[src/rtl/ifb_pkg.sv]
// Shared types and constants for the instruction prefetch buffer.
// The optional same-cycle bypass path is enabled by defining IFB_BYPASS_EN.
package ifb_pkg;

    localparam int          IFB_XLEN   = 32;
    localparam int unsigned IFB_PC_INC = 4;

    // IDLE: nothing outstanding; WAIT: response will be kept; DROP: response will be discarded
    typedef enum logic [1:0] {
        IDLE = 2'd0,
        WAIT = 2'd1,
        DROP = 2'd2
    } ifb_state_e;

    typedef struct packed {
        logic [IFB_XLEN-1:0] pc;
        logic [31:0]         data;
    } ifb_entry_t;

endpackage

[src/rtl/ifb_fifo.sv]
// Synchronous FIFO holding fetched {pc, data} entries.
// Flush has priority over push; a pop during flush is absorbed by the flush.
module ifb_fifo
    import ifb_pkg::*;
#(
    parameter  int WIDTH = $bits(ifb_entry_t),
    parameter  int DEPTH = 4,
    localparam int PTR_W = $clog2(DEPTH),
    localparam int CNT_W = $clog2(DEPTH + 1)
) (
    input  logic             clk,
    input  logic             reset,
    input  logic             flush,
    input  logic             push,
    input  logic [WIDTH-1:0] push_data,
    input  logic             pop,
    output logic [WIDTH-1:0] head_data,
    output logic [CNT_W-1:0] count
);

    logic [WIDTH-1:0] mem_q [DEPTH];
    logic [PTR_W-1:0] wr_ptr_q;
    logic [PTR_W-1:0] rd_ptr_q;
    logic [CNT_W-1:0] count_q;
    logic             do_push;
    logic             do_pop;

    assign do_push = push && (count_q != CNT_W'(DEPTH));
    assign do_pop  = pop && (count_q != '0);

    // Pointer and occupancy update; pointers wrap naturally since DEPTH is a power of two.
    // NOTE: sequential state is always assigned with <= so every flop samples pre-edge values.
    always_ff @(posedge clk) begin
        if (reset || flush) begin
            wr_ptr_q <= '0;
            rd_ptr_q <= '0;
            count_q  <= '0;
        end else begin
            if (do_push) wr_ptr_q <= wr_ptr_q + PTR_W'(1);
            if (do_pop)  rd_ptr_q <= rd_ptr_q + PTR_W'(1);
            unique case ({do_push, do_pop})
                2'b10:   count_q <= count_q + CNT_W'(1);
                2'b01:   count_q <= count_q - CNT_W'(1);
                default: count_q <= count_q;
            endcase
        end
    end

    // Entry storage write.
    // NOTE: the storage array has no reset; an entry is only read after count marks it valid.
    always_ff @(posedge clk) begin
        if (!reset && !flush && do_push) begin
            mem_q[wr_ptr_q] <= push_data;
        end
    end

    assign head_data = mem_q[rd_ptr_q];
    assign count     = count_q;

endmodule

[src/rtl/ifetch_prefetch_buffer.sv]
// Instruction prefetch buffer: sequential fetch with one request outstanding,
// FIFO of {pc, data} toward the fetch stage, flush on taken-branch redirect.
// Define IFB_BYPASS_EN to forward a response straight to the fetch stage when the FIFO is empty.
module ifetch_prefetch_buffer
    import ifb_pkg::*;
#(
    parameter int              XLEN     = IFB_XLEN,
    parameter int              DEPTH    = 4,
    parameter logic [XLEN-1:0] RESET_PC = '0
) (
    input  logic            clk,
    input  logic            reset,
    input  logic            redirect,
    input  logic [XLEN-1:0] redirect_pc,
    output logic            imem_req,
    output logic [XLEN-1:0] imem_addr,
    input  logic            imem_gnt,
    input  logic            imem_rvalid,
    input  logic [31:0]     imem_rdata,
    output logic            inst_valid,
    input  logic            inst_ready,
    output logic [XLEN-1:0] inst_pc,
    output logic [31:0]     inst_data
);

    localparam int CNT_W = $clog2(DEPTH + 1);

    ifb_state_e       state_q, state_d;
    logic [XLEN-1:0]  fetch_pc_q, fetch_pc_d;
    logic [XLEN-1:0]  req_pc_q, req_pc_d;
    logic             fifo_push;
    logic             fifo_pop;
    logic             fifo_valid;
    logic             bypass;
    logic [XLEN+31:0] head;
    logic [CNT_W-1:0] count;

    // State, fetch PC and outstanding-request PC registers.
    always_ff @(posedge clk) begin
        if (reset) begin
            state_q    <= IDLE;
            fetch_pc_q <= RESET_PC;
            req_pc_q   <= '0;
        end else begin
            state_q    <= state_d;
            fetch_pc_q <= fetch_pc_d;
            req_pc_q   <= req_pc_d;
        end
    end

    // Next-state, request issue and FIFO push decision.
    // NOTE: every signal driven here gets a default first so no latch can be inferred.
    always_comb begin
        state_d    = state_q;
        fetch_pc_d = fetch_pc_q;
        req_pc_d   = req_pc_q;
        imem_req   = 1'b0;
        fifo_push  = 1'b0;
        unique case (state_q)
            IDLE: begin
                imem_req = !reset && !redirect && (count < CNT_W'(DEPTH));
                if (imem_req && imem_gnt) begin
                    req_pc_d   = fetch_pc_q;
                    fetch_pc_d = fetch_pc_q + XLEN'(IFB_PC_INC);
                    state_d    = WAIT;
                end
            end
            WAIT: begin
                if (imem_rvalid) begin
                    // A word already taken through the bypass must not be queued again.
                    fifo_push = !redirect && !(bypass && inst_ready);
                    state_d   = IDLE;
                end else if (redirect) begin
                    state_d = DROP;
                end
            end
            DROP: begin
                if (imem_rvalid) state_d = IDLE;
            end
            default: state_d = IDLE;
        endcase
        if (redirect) fetch_pc_d = redirect_pc & ~XLEN'(3);
    end

    ifb_fifo #(
        .WIDTH (XLEN + 32),
        .DEPTH (DEPTH)
    ) u_fifo (
        .clk       (clk),
        .reset     (reset),
        .flush     (redirect),
        .push      (fifo_push),
        .push_data ({req_pc_q, imem_rdata}),
        .pop       (fifo_pop),
        .head_data (head),
        .count     (count)
    );

    assign imem_addr  = fetch_pc_q;
    assign fifo_valid = (count != '0);
    assign fifo_pop   = fifo_valid && inst_ready;

`ifdef IFB_BYPASS_EN
    assign bypass     = (state_q == WAIT) && (count == '0) && imem_rvalid && !redirect;
    assign inst_valid = fifo_valid || bypass;
    assign inst_pc    = bypass ? req_pc_q   : (fifo_valid ? head[XLEN+31:32] : '0);
    assign inst_data  = bypass ? imem_rdata : (fifo_valid ? head[31:0]       : '0);
`else
    assign bypass     = 1'b0;
    assign inst_valid = fifo_valid;
    assign inst_pc    = fifo_valid ? head[XLEN+31:32] : '0;
    assign inst_data  = fifo_valid ? head[31:0]       : '0;
`endif

endmodule

[config.mk]
export PLATFORM = asap7
export DESIGN_NAME = ifetch_prefetch_buffer
export DESIGN_NICKNAME = d
export VERILOG_FILES = /design/src/rtl/ifb_pkg.sv /design/src/rtl/ifb_fifo.sv /design/src/rtl/ifetch_prefetch_buffer.sv
export SDC_FILE = /design/constraint.sdc
export NUM_CORES = 1
export LEC_CHECK = 0
export BUFFER_PORTS_ARGS = -buffer_cell BUFx2_ASAP7_75t_R
export CAP_MARGIN = 20
export CELL_PAD_IN_SITES_DETAIL_PLACEMENT = 1
export CELL_PAD_IN_SITES_GLOBAL_PLACEMENT = 1
export CORE_MARGIN = 1
export CORE_UTILIZATION = 48
export CORNER = TC
export CTS_BUF_LIST = BUFx4_ASAP7_75t_R BUFx8_ASAP7_75t_R
export CTS_CLUSTER_DIAMETER = 40
export DETAILED_ROUTE_END_ITERATION = 16
export GPL_TIMING_DRIVEN = 0
export PLACE_DENSITY = 0.85
export SETUP_SLACK_MARGIN = 20.0
export SLEW_MARGIN = 20
export SYNTH_ARGS = -nofsm -noshare
export SYNTH_HDL_FRONTEND = slang
export SYNTH_HIERARCHICAL = 1
export SYNTH_MINIMUM_KEEP_SIZE = 0
export SYNTH_SLANG_ARGS = --single-unit
export TNS_END_PERCENT = 10
[constraint.sdc]
# times in ps, capacitances in fF
create_clock -name clk -period 390 [get_ports clk]
set_input_delay 0 -clock clk [delete_from_list [all_inputs] [get_ports clk]]
set_output_delay 0 -clock clk [all_outputs]
set_load 5 [all_outputs]
==> results of run 1 <==
registers in the layout, indices dropped and copies added, names as in the netlist, named ones only:
name and count:
u_fifo/wr_ptr_q 2, req_pc_q 30, u_fifo/count 3, state_q 2
imem_addr 30, u_fifo/mem_q 256, u_fifo/rd_ptr_q 2
kinds of logic (layout without fill, tap and decap cells):
logic type      count (synthesis)  after routing
compound gates                628            628
simple gates                  545            545
buf+inv                       433            936
flops                         327            327
xor+xnor                        6              6
other cells                     1             10
layout make-up:
class	instances	area (sq um)	area share, %
timing repair buffer	434	31.6	11.2
inverter	274	12.0	4.24
buffer	159	15.1	5.32
sequential	327	95.4	33.7
clock inverter	3	0.190	0.0669
clock buffer	66	10.8	3.82
tie	10	0.437	0.154
tap	162	4.72	1.67
multi-input combinational	1179	113	39.9
worst min-delay path, stage by stage:
cell and delay [ps]:
BUFx2 15, BUFx2 17, BUFx2 17, AO22x1 19, BUFx2 17, AO32x1 18
worst min-delay path by stage:
stage / start / endpoint / cells after the start / slack [ps]
after floorplan: redirect_pc[3] / imem_addr[3] / 2 / 7
after global placement: redirect_pc[3] / imem_addr[3] / 3 / 25
after detailed placement: redirect_pc[3] / imem_addr[3] / 3 / 27
after CTS: redirect_pc[28] / imem_addr[28] / 6 / 0.3
after global routing: redirect_pc[28] / imem_addr[28] / 6 / 3
final: redirect_pc[29] / imem_addr[29] / 6 / 5
Yosys cell counts, drive strengths merged:
| cell | n |
|---|---|
| AO22 | 6 |
| BUF | 159 |
| AO32 | 15 |
| AOI211 | 1 |
| AND2 | 87 |
| OR4 | 17 |
| OR3 | 19 |
| OA211 | 99 |
| NAND2 | 179 |
| NOR2 | 80 |
| OA21 | 95 |
| AO33 | 1 |
| AOI22 | 1 |
| XOR2 | 2 |
| NOR3 | 1 |
| TIELO | 1 |
| AND5 | 1 |
| OR2 | 11 |
| INV | 274 |
| XNOR2 | 4 |
| AO221 | 1 |
| AND3 | 135 |
| OAI21 | 5 |
| AOI221 | 1 |
| AND4 | 5 |
| AOI21 | 68 |
| OR5 | 10 |
| AO21 | 335 |
| DFFHQN | 327 |
where the power goes:
group          internal (mW)  switching, mW  leakage (nW)
Combinational          0.166          0.130           210
Sequential              1.06         0.0376          71.5
Clock                  0.530          0.363          14.7
Total                   1.75          0.531           296
layer usage:
layer	wire length [um]	up-vias
M1	-	7373
M2	2350	10400
M3	3480	1121
M4	571	157
M5	140	6
M6	12	0
M7	0	-
repair_timing:
action / 4_1_cts / 5_1_grt
hold endpoints to repair: 168 / 0
resized for setup: 1 / 12
hold buffers: 271 / 0
setup endpoints to repair: 20 / 75
per-stage QoR:
step / area, sq um / instances
2_1_floorplan: 236 / 1949
3_3_place_gp: 252 / 2274
3_5_place_dp: 252 / 2274
4_1_cts: 283 / 2614
5_1_grt: 283 / 2614
6_report: 283 / 2614
==> out/summary.txt, run 1 <==
GR Util M4 = 2.79%
commonest non-fill, non-tap cell in the layout = BUFx2
pre-CTS setup slack = 13.4 ps
CP Class = flop to flop
CTS clk-pin slew, worst paths = 16 ps
crit path launch = state_q[0]
vias in the first global route = 18.7k
global routing's busiest layer = M3
DRT iter0 DRCs = 449
first-pass GRT wire length = 10.0 mm
Final WS setup = 26.0 ps
r2r endpoint = u_fifo/mem_q[3][27]
largest family of logic cells by synthesized area = compound AO/OA/AOI/OAI gates
Cells after Synth = 1,940
Data required, critical path = 461 ps
global routing usage on M3 = 30.5%
pin count of the biggest net entering global routing = 12
Layout Skew = 5.39 ps
Simple-Gate Fraction of Synth Area = 20.7%
LEAKAGE = 296 nW
clock sinks = 327
synth unique cells = 40
Layout area overhead = 20.4%
crit-path max FO = 10
critical path startpoint category = flop
Final nets = 2,496
Slew headroom = 78.0%
Compound-Gate Fraction of Synth Area = 26.9%
reg-to-reg slack, setup = 26 ps
Seq/Total Area, Yosys = 40.5%
vias per cell = 7.29
status = complete, no violations
synth top area cells = DFFHQNx1, AO21x1, NAND2x1
final hold violations = 0
total die area = 582 sq um
CTS tree = done
syn_area_per_cell = 0.121 sq um
worst skew pair latency = 86 ps
setup TNS = 0 ps
CP cell instances = INVx1 > AND4x1 > INVx1 > AOI211x1 > BUFx3 > BUFx2 > AO21x1 > BUFx2
Chip Height = 24.1 um
most frequent cells in the layout = BUFx2, DFFHQNx1, AO21x1, INVx1, NAND2x1
Inserted Diodes = 0
Crit path depth = 8
Vias = 19.1k
DP HPWL = 4.17 mm
routing usage on M2 = 28.5%
sum of buffers and inverters on the critical path = 5
CP endpoint = u_fifo/mem_q[3][27]
fin util = 58.6%
Core ar. = 483 sq um
filler cell count = 3,642
Hold WS = 4.60 ps
total power = 2.29 mW
Max-cap violations = 0
IO Port Bufs = 163
PwrDens = 8070 nW/um^2
Total GRT Usage = 13.4%
synth warn = 33
wire per inst = 2.50 um
grt total ovfl = 0
crit share post-route = 93.3%
TritonCTS Buffers = 41
routed wire length = 6.55 mm
routability cong. = 0.564
Antenna Violating Nets Remaining = 0
die width = 24.1 um
Setup Buffers After CTS = 0
Worst IR Drop VDD = 4.54 mV
Remaining DRCs = 0
clock tree buffer depth = 3
final setup fails = 0
R2R depth = 8
Post-Synthesis Cell Area = 235 sq um
delay-heaviest family, CP = buffers and inverters
Synth area leader = DFFHQNx1
Final min period = 364 ps
num ports = 168
post-synth top area share = 40.5%
Crit path largest cell delay = 71 ps
unrepaired setup endpoints after global routing = true
#FFs+latches synth = 327
Hold Crit Class = primary input to flop
worst-margin pin slew = 70.5 ps
Initial Util = 48.7%
layout cell share with drive strength beyond 1 = 41.8%
Peak Freq = 2750 MHz
Rows = 81
first-pass iteration count of the detailed router = 4
max-slew violations = 0
htree depth = 2
arrival time at the worst endpoint = 435 ps
R2R Path Start = state_q[0]
xor and xnor area share after synthesis = 0.422%
adder-cell share of the synthesized area = 0%
root buf cell = BUFx8
slowest CP cell = DFFHQNx1
Critical Path Sink Type = flop
No activity file was read; power rests on OpenSTA's default activity.
==> run 2, diff against run 1 <==
--- a/config.mk
+++ b/config.mk
@@ -7,16 +7,14 @@
 export LEC_CHECK = 0
 export BUFFER_PORTS_ARGS = -buffer_cell BUFx2_ASAP7_75t_R
 export CAP_MARGIN = 20
-export CELL_PAD_IN_SITES_DETAIL_PLACEMENT = 1
-export CELL_PAD_IN_SITES_GLOBAL_PLACEMENT = 1
 export CORE_MARGIN = 1
-export CORE_UTILIZATION = 48
+export CORE_UTILIZATION = 50
 export CORNER = TC
 export CTS_BUF_LIST = BUFx4_ASAP7_75t_R BUFx8_ASAP7_75t_R
 export CTS_CLUSTER_DIAMETER = 40
 export DETAILED_ROUTE_END_ITERATION = 16
 export GPL_TIMING_DRIVEN = 0
-export PLACE_DENSITY = 0.85
+export PLACE_DENSITY = 0.73
 export SETUP_SLACK_MARGIN = 20.0
 export SLEW_MARGIN = 20
 export SYNTH_ARGS = -nofsm -noshare
==> run 2 against run 1 <==
Via count is 3.1% lower; critical path depth stayed put; sequential share of layout area is 0.090 points higher; worst setup slack better by 5.6 ps; sequential cell count stayed put; first-iteration DRC count is 13% lower; wire length is 15% lower; count of clock-buffer cells in the layout is 5 lower; clock skew is 1.3 ps higher; global-route usage is 1.6 points lower; worst hold slack better by 1.3 ps; clock power is 4.1% lower; critical path type is now flop to output pin.
==> out/summary.txt, run 2 (synthesized netlist as in run 1, its figures left out) <==
wire length on M2 = 2.02 mm
LEAKAGE = 295 nW
filler cell count = 2,406
status = complete, no violations
Slew headroom = 78.4%
Data required, critical path = 390 ps
DP HPWL = 3.86 mm
Antenna Violating Nets Remaining = 0
TritonCTS Buffers = 41
Initial Util = 50.3%
first-pass iteration count of the detailed router = 4
root buf cell = BUFx8
layout cell share with drive strength beyond 1 = 41.7%
Total GRT Usage = 11.7%
clock sinks = 327
num ports = 168
pin count of the biggest net entering global routing = 12
Inserted Diodes = 0
total die area = 561 sq um
final hold violations = 0
vias per cell = 7.08
Worst IR Drop VDD = 5.29 mV
Peak Freq = 2790 MHz
Remaining DRCs = 0
crit share post-route = 91.9%
CTS tree = done
grt total ovfl = 0
M4 routed wirelength = 570 um
Setup Buffers After CTS = 0
PwrDens = 7940 nW/um^2
commonest non-fill, non-tap cell in the layout = BUFx2
Hold Crit Class = primary input to flop
first-pass GRT wire length = 8.61 mm
Rows = 80
setup TNS = 0 ps
vias in the first global route = 17.2k
Hold WS = 5.85 ps
routability cong. = 0.565
pre-CTS setup slack = 19.1 ps
final setup fails = 0
max reg flops = 256
worst skew pair latency = 84 ps
Final WS setup = 31.5 ps
crit-path max FO = 10
IO Port Bufs = 163
routed wire length = 5.53 mm
Layout area overhead = 20.1%
die width = 23.7 um
most frequent cells in the layout = BUFx2, DFFHQNx1, AO21x1, INVx1, NAND2x1
CTS clk-pin slew, worst paths = 15 ps
clock tree buffer depth = 3
unrepaired setup endpoints after global routing = true
Vias = 18.5k
Layout Skew = 6.71 ps
Critical Path Sink Type = output pin
Top Metal Used = M5
wire per inst = 2.12 um
Max-cap violations = 0
DRT iter0 DRCs = 389
worst-margin pin slew = 69.3 ps
CP Class = flop to output pin
critical path startpoint category = flop
Final nets = 2,493
htree depth = 2
Final min period = 358 ps
Largest Register = u_fifo/mem_q
Core ar. = 468 sq um
M3 WL = 2.78 mm
arrival time at the worst endpoint = 358 ps
max-slew violations = 0
Chip Height = 23.7 um
run 2: power by group:
part | internal, mW | total, mW | switching (mW) | leakage (nW)
registers | 1.06 | 1.09 | 0.0367 | 71.5
logic | 0.167 | 0.292 | 0.125 | 209
clock network | 0.499 | 0.856 | 0.357 | 14.1
total | 1.72 | 2.24 | 0.518 | 295
run 2: metrics by stage:
step,instance area (sq um),power (mW),cells,utilization (%)
CTS,282,2.25,2610,60.4
detailed placement,252,1.37,2272,53.9
global route,282,2.29,2610,60.4
global placement,252,1.37,2272,53.9
floorplan,236,1.32,1949,-
finish,282,2.24,2610,60.4
run 2: repair_timing:
action / in CTS / in global routing
setup endpoints to repair: 40 / 57
gates resized for setup: 1 / 8
hold endpoints to repair: 168 / 0
hold buffers: 268 / 0
run 2: critical path, stage by stage, from the launching register on:
cell and delay, ps:
DFFHQNx1 49, BUFx2 23, BUFx3 30, BUFx2 48
NAND2x1 13, OA211x2 39, AO21x1 23, AND2x2 20
BUFx2 26
run 2: area by class of cell:
cell class,count,area (sq um),share of cell area (%)
Clock buffer,61,10.1,3.57
Clock inverter,9,0.539,0.191
Multi-Input combinational cell,1179,113,40.0
Tie cell,10,0.437,0.155
Buffer,159,15.0,5.30
Inverter,274,12.0,4.25
Tap cell,160,4.67,1.65
Sequential cell,327,95.4,33.8
Timing Repair Buffer,431,31.4,11.1
run 2: per-layer routing:
metal  GRT usage, %  vias to the layer above
M1                -                     7368
M2             26.2                     9747
M3             25.1                     1215
M4             2.76                      137
M5             2.72                        0
M6                0                        0
M7                0                        -
run 2: worst paths after layout:
path,start,endpoint,slack (ps),cells past startpoint
setup / recovery,flop,inst_data[19],32,8
hold / removal,redirect_pc[4],imem_addr[4],6,7
setup reg to reg,state_q[0],u_fifo/mem_q[3][27],40,8
hold reg to reg,u_fifo/mem_q[2][0],u_fifo/mem_q[2][0],66,2
==> run 3, diff against run 2 <==
--- a/config.mk
+++ b/config.mk
@@ -7,6 +7,7 @@
 export LEC_CHECK = 0
 export BUFFER_PORTS_ARGS = -buffer_cell BUFx2_ASAP7_75t_R
 export CAP_MARGIN = 20
+export CORE_ASPECT_RATIO = 1.1
 export CORE_MARGIN = 1
 export CORE_UTILIZATION = 50
 export CORNER = TC
==> constraint.sdc (replaced) <==
# times in ps, capacitances in fF
create_clock -name clk -period 390 [get_ports clk]
set_input_delay 0 -clock clk [delete_from_list [all_inputs] [get_ports clk]]
set_output_delay 0 -clock clk [all_outputs]
set_load 10 [all_outputs]
==> run 3 against run 2 <==
Fmax decreased by 1.3%; sequential cell count unchanged; worst setup slack got worse by 4.8 ps; critical path depth unchanged; largest cell class unchanged; combinational power increased by 5%; sequential power about the same; critical path type unchanged; register-to-register slack improved by 3 ps; first-iteration DRC count decreased by 17%; largest power group unchanged; core utilization increased by 0.80 points; total power about the same; clock skew decreased by 1.2 ps.
==> out/summary.txt, run 3 (synthesized netlist as in run 1, its figures left out) <==
internal power = 1.71 mW
grt total ovfl = 0
Data required, critical path = 390 ps
Hold WS = 7.31 ps
Layout area overhead = 20.3%
Rows = 83
sw power = 531 uW
non-filler instance count after layout = 2,619
wire per inst = 2.10 um
CTS tree = done
PwrDens = 7940 nW/um^2
unrepaired setup endpoints after global routing = true
Slew headroom = 79.2%
CP Class = flop to output pin
global routing's busiest layer = M2
layout cell share with drive strength beyond 1 = 41.8%
total die area = 561 sq um
worst-margin pin slew = 66.6 ps
clock network fraction of design power = 37.6%
commonest non-fill, non-tap cell in the layout = BUFx2
first-pass iteration count of the detailed router = 4
M3 WL = 2.82 mm
Hold Crit Class = primary input to flop
final setup fails = 0
root buf cell = BUFx8
Initial Util = 50.9%
Remaining DRCs = 0
routing usage on M2 = 26.2%
arrival time at the worst endpoint = 363 ps
die width = 22.7 um
DP HPWL = 3.86 mm
Inserted Diodes = 0
final hold violations = 0
pin count of the biggest net entering global routing = 13
wire length on M2 = 2.06 mm
Crit path largest cell delay = 49 ps
Worst IR Drop VDD = 3.41 mV
combinational share of power = 13.7%
CTS clk-pin slew, worst paths = 15 ps
critical path startpoint category = flop
worst hold start = redirect_pc[25]
sum of buffers and inverters on the critical path = 4
GR Util M4 = 2.45%
slowest CP cell = DFFHQNx1
crit share post-route = 93.2%
placed cell count = 2,278
IO Port Bufs = 163
vias per cell = 7.00
clock sinks = 327
Core ar. = 462 sq um
TritonCTS Buffers = 41
Layout Skew = 5.50 ps
status = complete, no violations
max reg flops = 256
global routing usage on M3 = 25.5%
CP cell instances = BUFx2 > BUFx3 > BUFx3 > NAND2x1 > OA211x2 > AO21x1 > AND2x2 > BUFx2
routability cong. = 0.570
most frequent cells in the layout = BUFx2, DFFHQNx1, AO21x1, INVx1, NAND2x1
Max-cap violations = 0
R2R Path Start = state_q[0]
first-pass GRT wire length = 8.57 mm
Chip Height = 24.7 um
Peak Freq = 2750 MHz
LEAKAGE = 295 nW
max-slew violations = 0
total power = 2.24 mW
Critical Path Sink Type = output pin
routed wire length = 5.51 mm
delay-heaviest family, CP = buffers and inverters
worst skew pair latency = 84 ps
Final min period = 363 ps
num ports = 168
Total GRT Usage = 11.7%
Vias = 18.3k
sequential power share = 48.8%
Antenna Violating Nets Remaining = 0
Largest Register = u_fifo/mem_q
setup TNS = 0 ps
vias in the first global route = 17.1k
Final nets = 2,497
M4 routed wirelength = 507 um
Net Sw Frac = 23.7%
crit-path max FO = 10
DRT iter0 DRCs = 323
clock tree buffer depth = 3
htree depth = 2
run 3: changes by cell type in the layout (fill, tap and decap cells not counted), sizes merged:
| cell | delta |
|---|---|
| BUF | +6 |
| INV | -3 |
run 3: metal layers:
| layer | part of all wire [%] | vias to the layer above |
|---|---|---|
| M3 | 51 | 1090 |
| M1 | - | 7374 |
| M4 | 9.2 | 122 |
| M7 | 0 | - |
| M2 | 37 | 9748 |
| M6 | 0 | 0 |
| M5 | 2.3 | 0 |
run 3: path summary, 6_finish.rpt:
check,end,slack [ps],depth (start not counted)
worst min-delay path,imem_addr[25],7,6
worst min register to register,u_fifo/mem_q[2][0],66,2
worst max register to register,u_fifo/mem_q[3][18],43,8
worst max-delay path,inst_data[20],27,8
run 3: repair_timing:
item / in CTS / in global routing
cloned: 0 / 0
setup buffers: 0 / 1
hold endpoints to repair: 168 / 0
resized for setup: 4 / 15
hold buffers: 271 / 0
setup endpoints to repair: 52 / 58
pin swaps: 0 / 1
run 3: metrics by stage:
stage               cell area [sq um]  util (%)  worst slack, ps
floorplan                         236         -             82.4
global placement                  252      54.6             24.0
detailed placement                252      54.6             23.8
CTS                               282      61.1             17.7
global route                      283      61.2             14.4
finish                            283      61.2             26.7
run 3: layout make-up:
class / instances / area (sq um)
repair buffers: 435 / 31.7
well taps: 166 / 4.84
clock inverters: 6 / 0.408
fillers: 2351 / 179
flip-flops and latches: 327 / 95.4
multi-input cells: 1179 / 113
plain buffers: 159 / 15.2
inverters: 274 / 12.0
tie cells: 10 / 0.437
clock buffers: 63 / 9.93
run 3: worst register-to-register path, stage by stage (launching register included):
cell      delay [ps]
DFFHQNx1          68
INVx1             21
AND4x1            55
INVx1             28
AOI211x1          23
BUFx3             43
BUFx2             49
AO21x1            28
BUFx2             18
run 3: power by group through the flow:
| stage | sequential [mW] | combinational [mW] | clock (mW) |
|---|---|---|---|
| after detailed placement | 1.13 | 0.258 | 0 |
| final | 1.09 | 0.307 | 0.843 |
| after CTS | 1.09 | 0.305 | 0.847 |
| after global placement | 1.12 | 0.256 | 0 |
| after global routing | 1.10 | 0.320 | 0.882 |
| after floorplan | 1.12 | 0.211 | 0 |
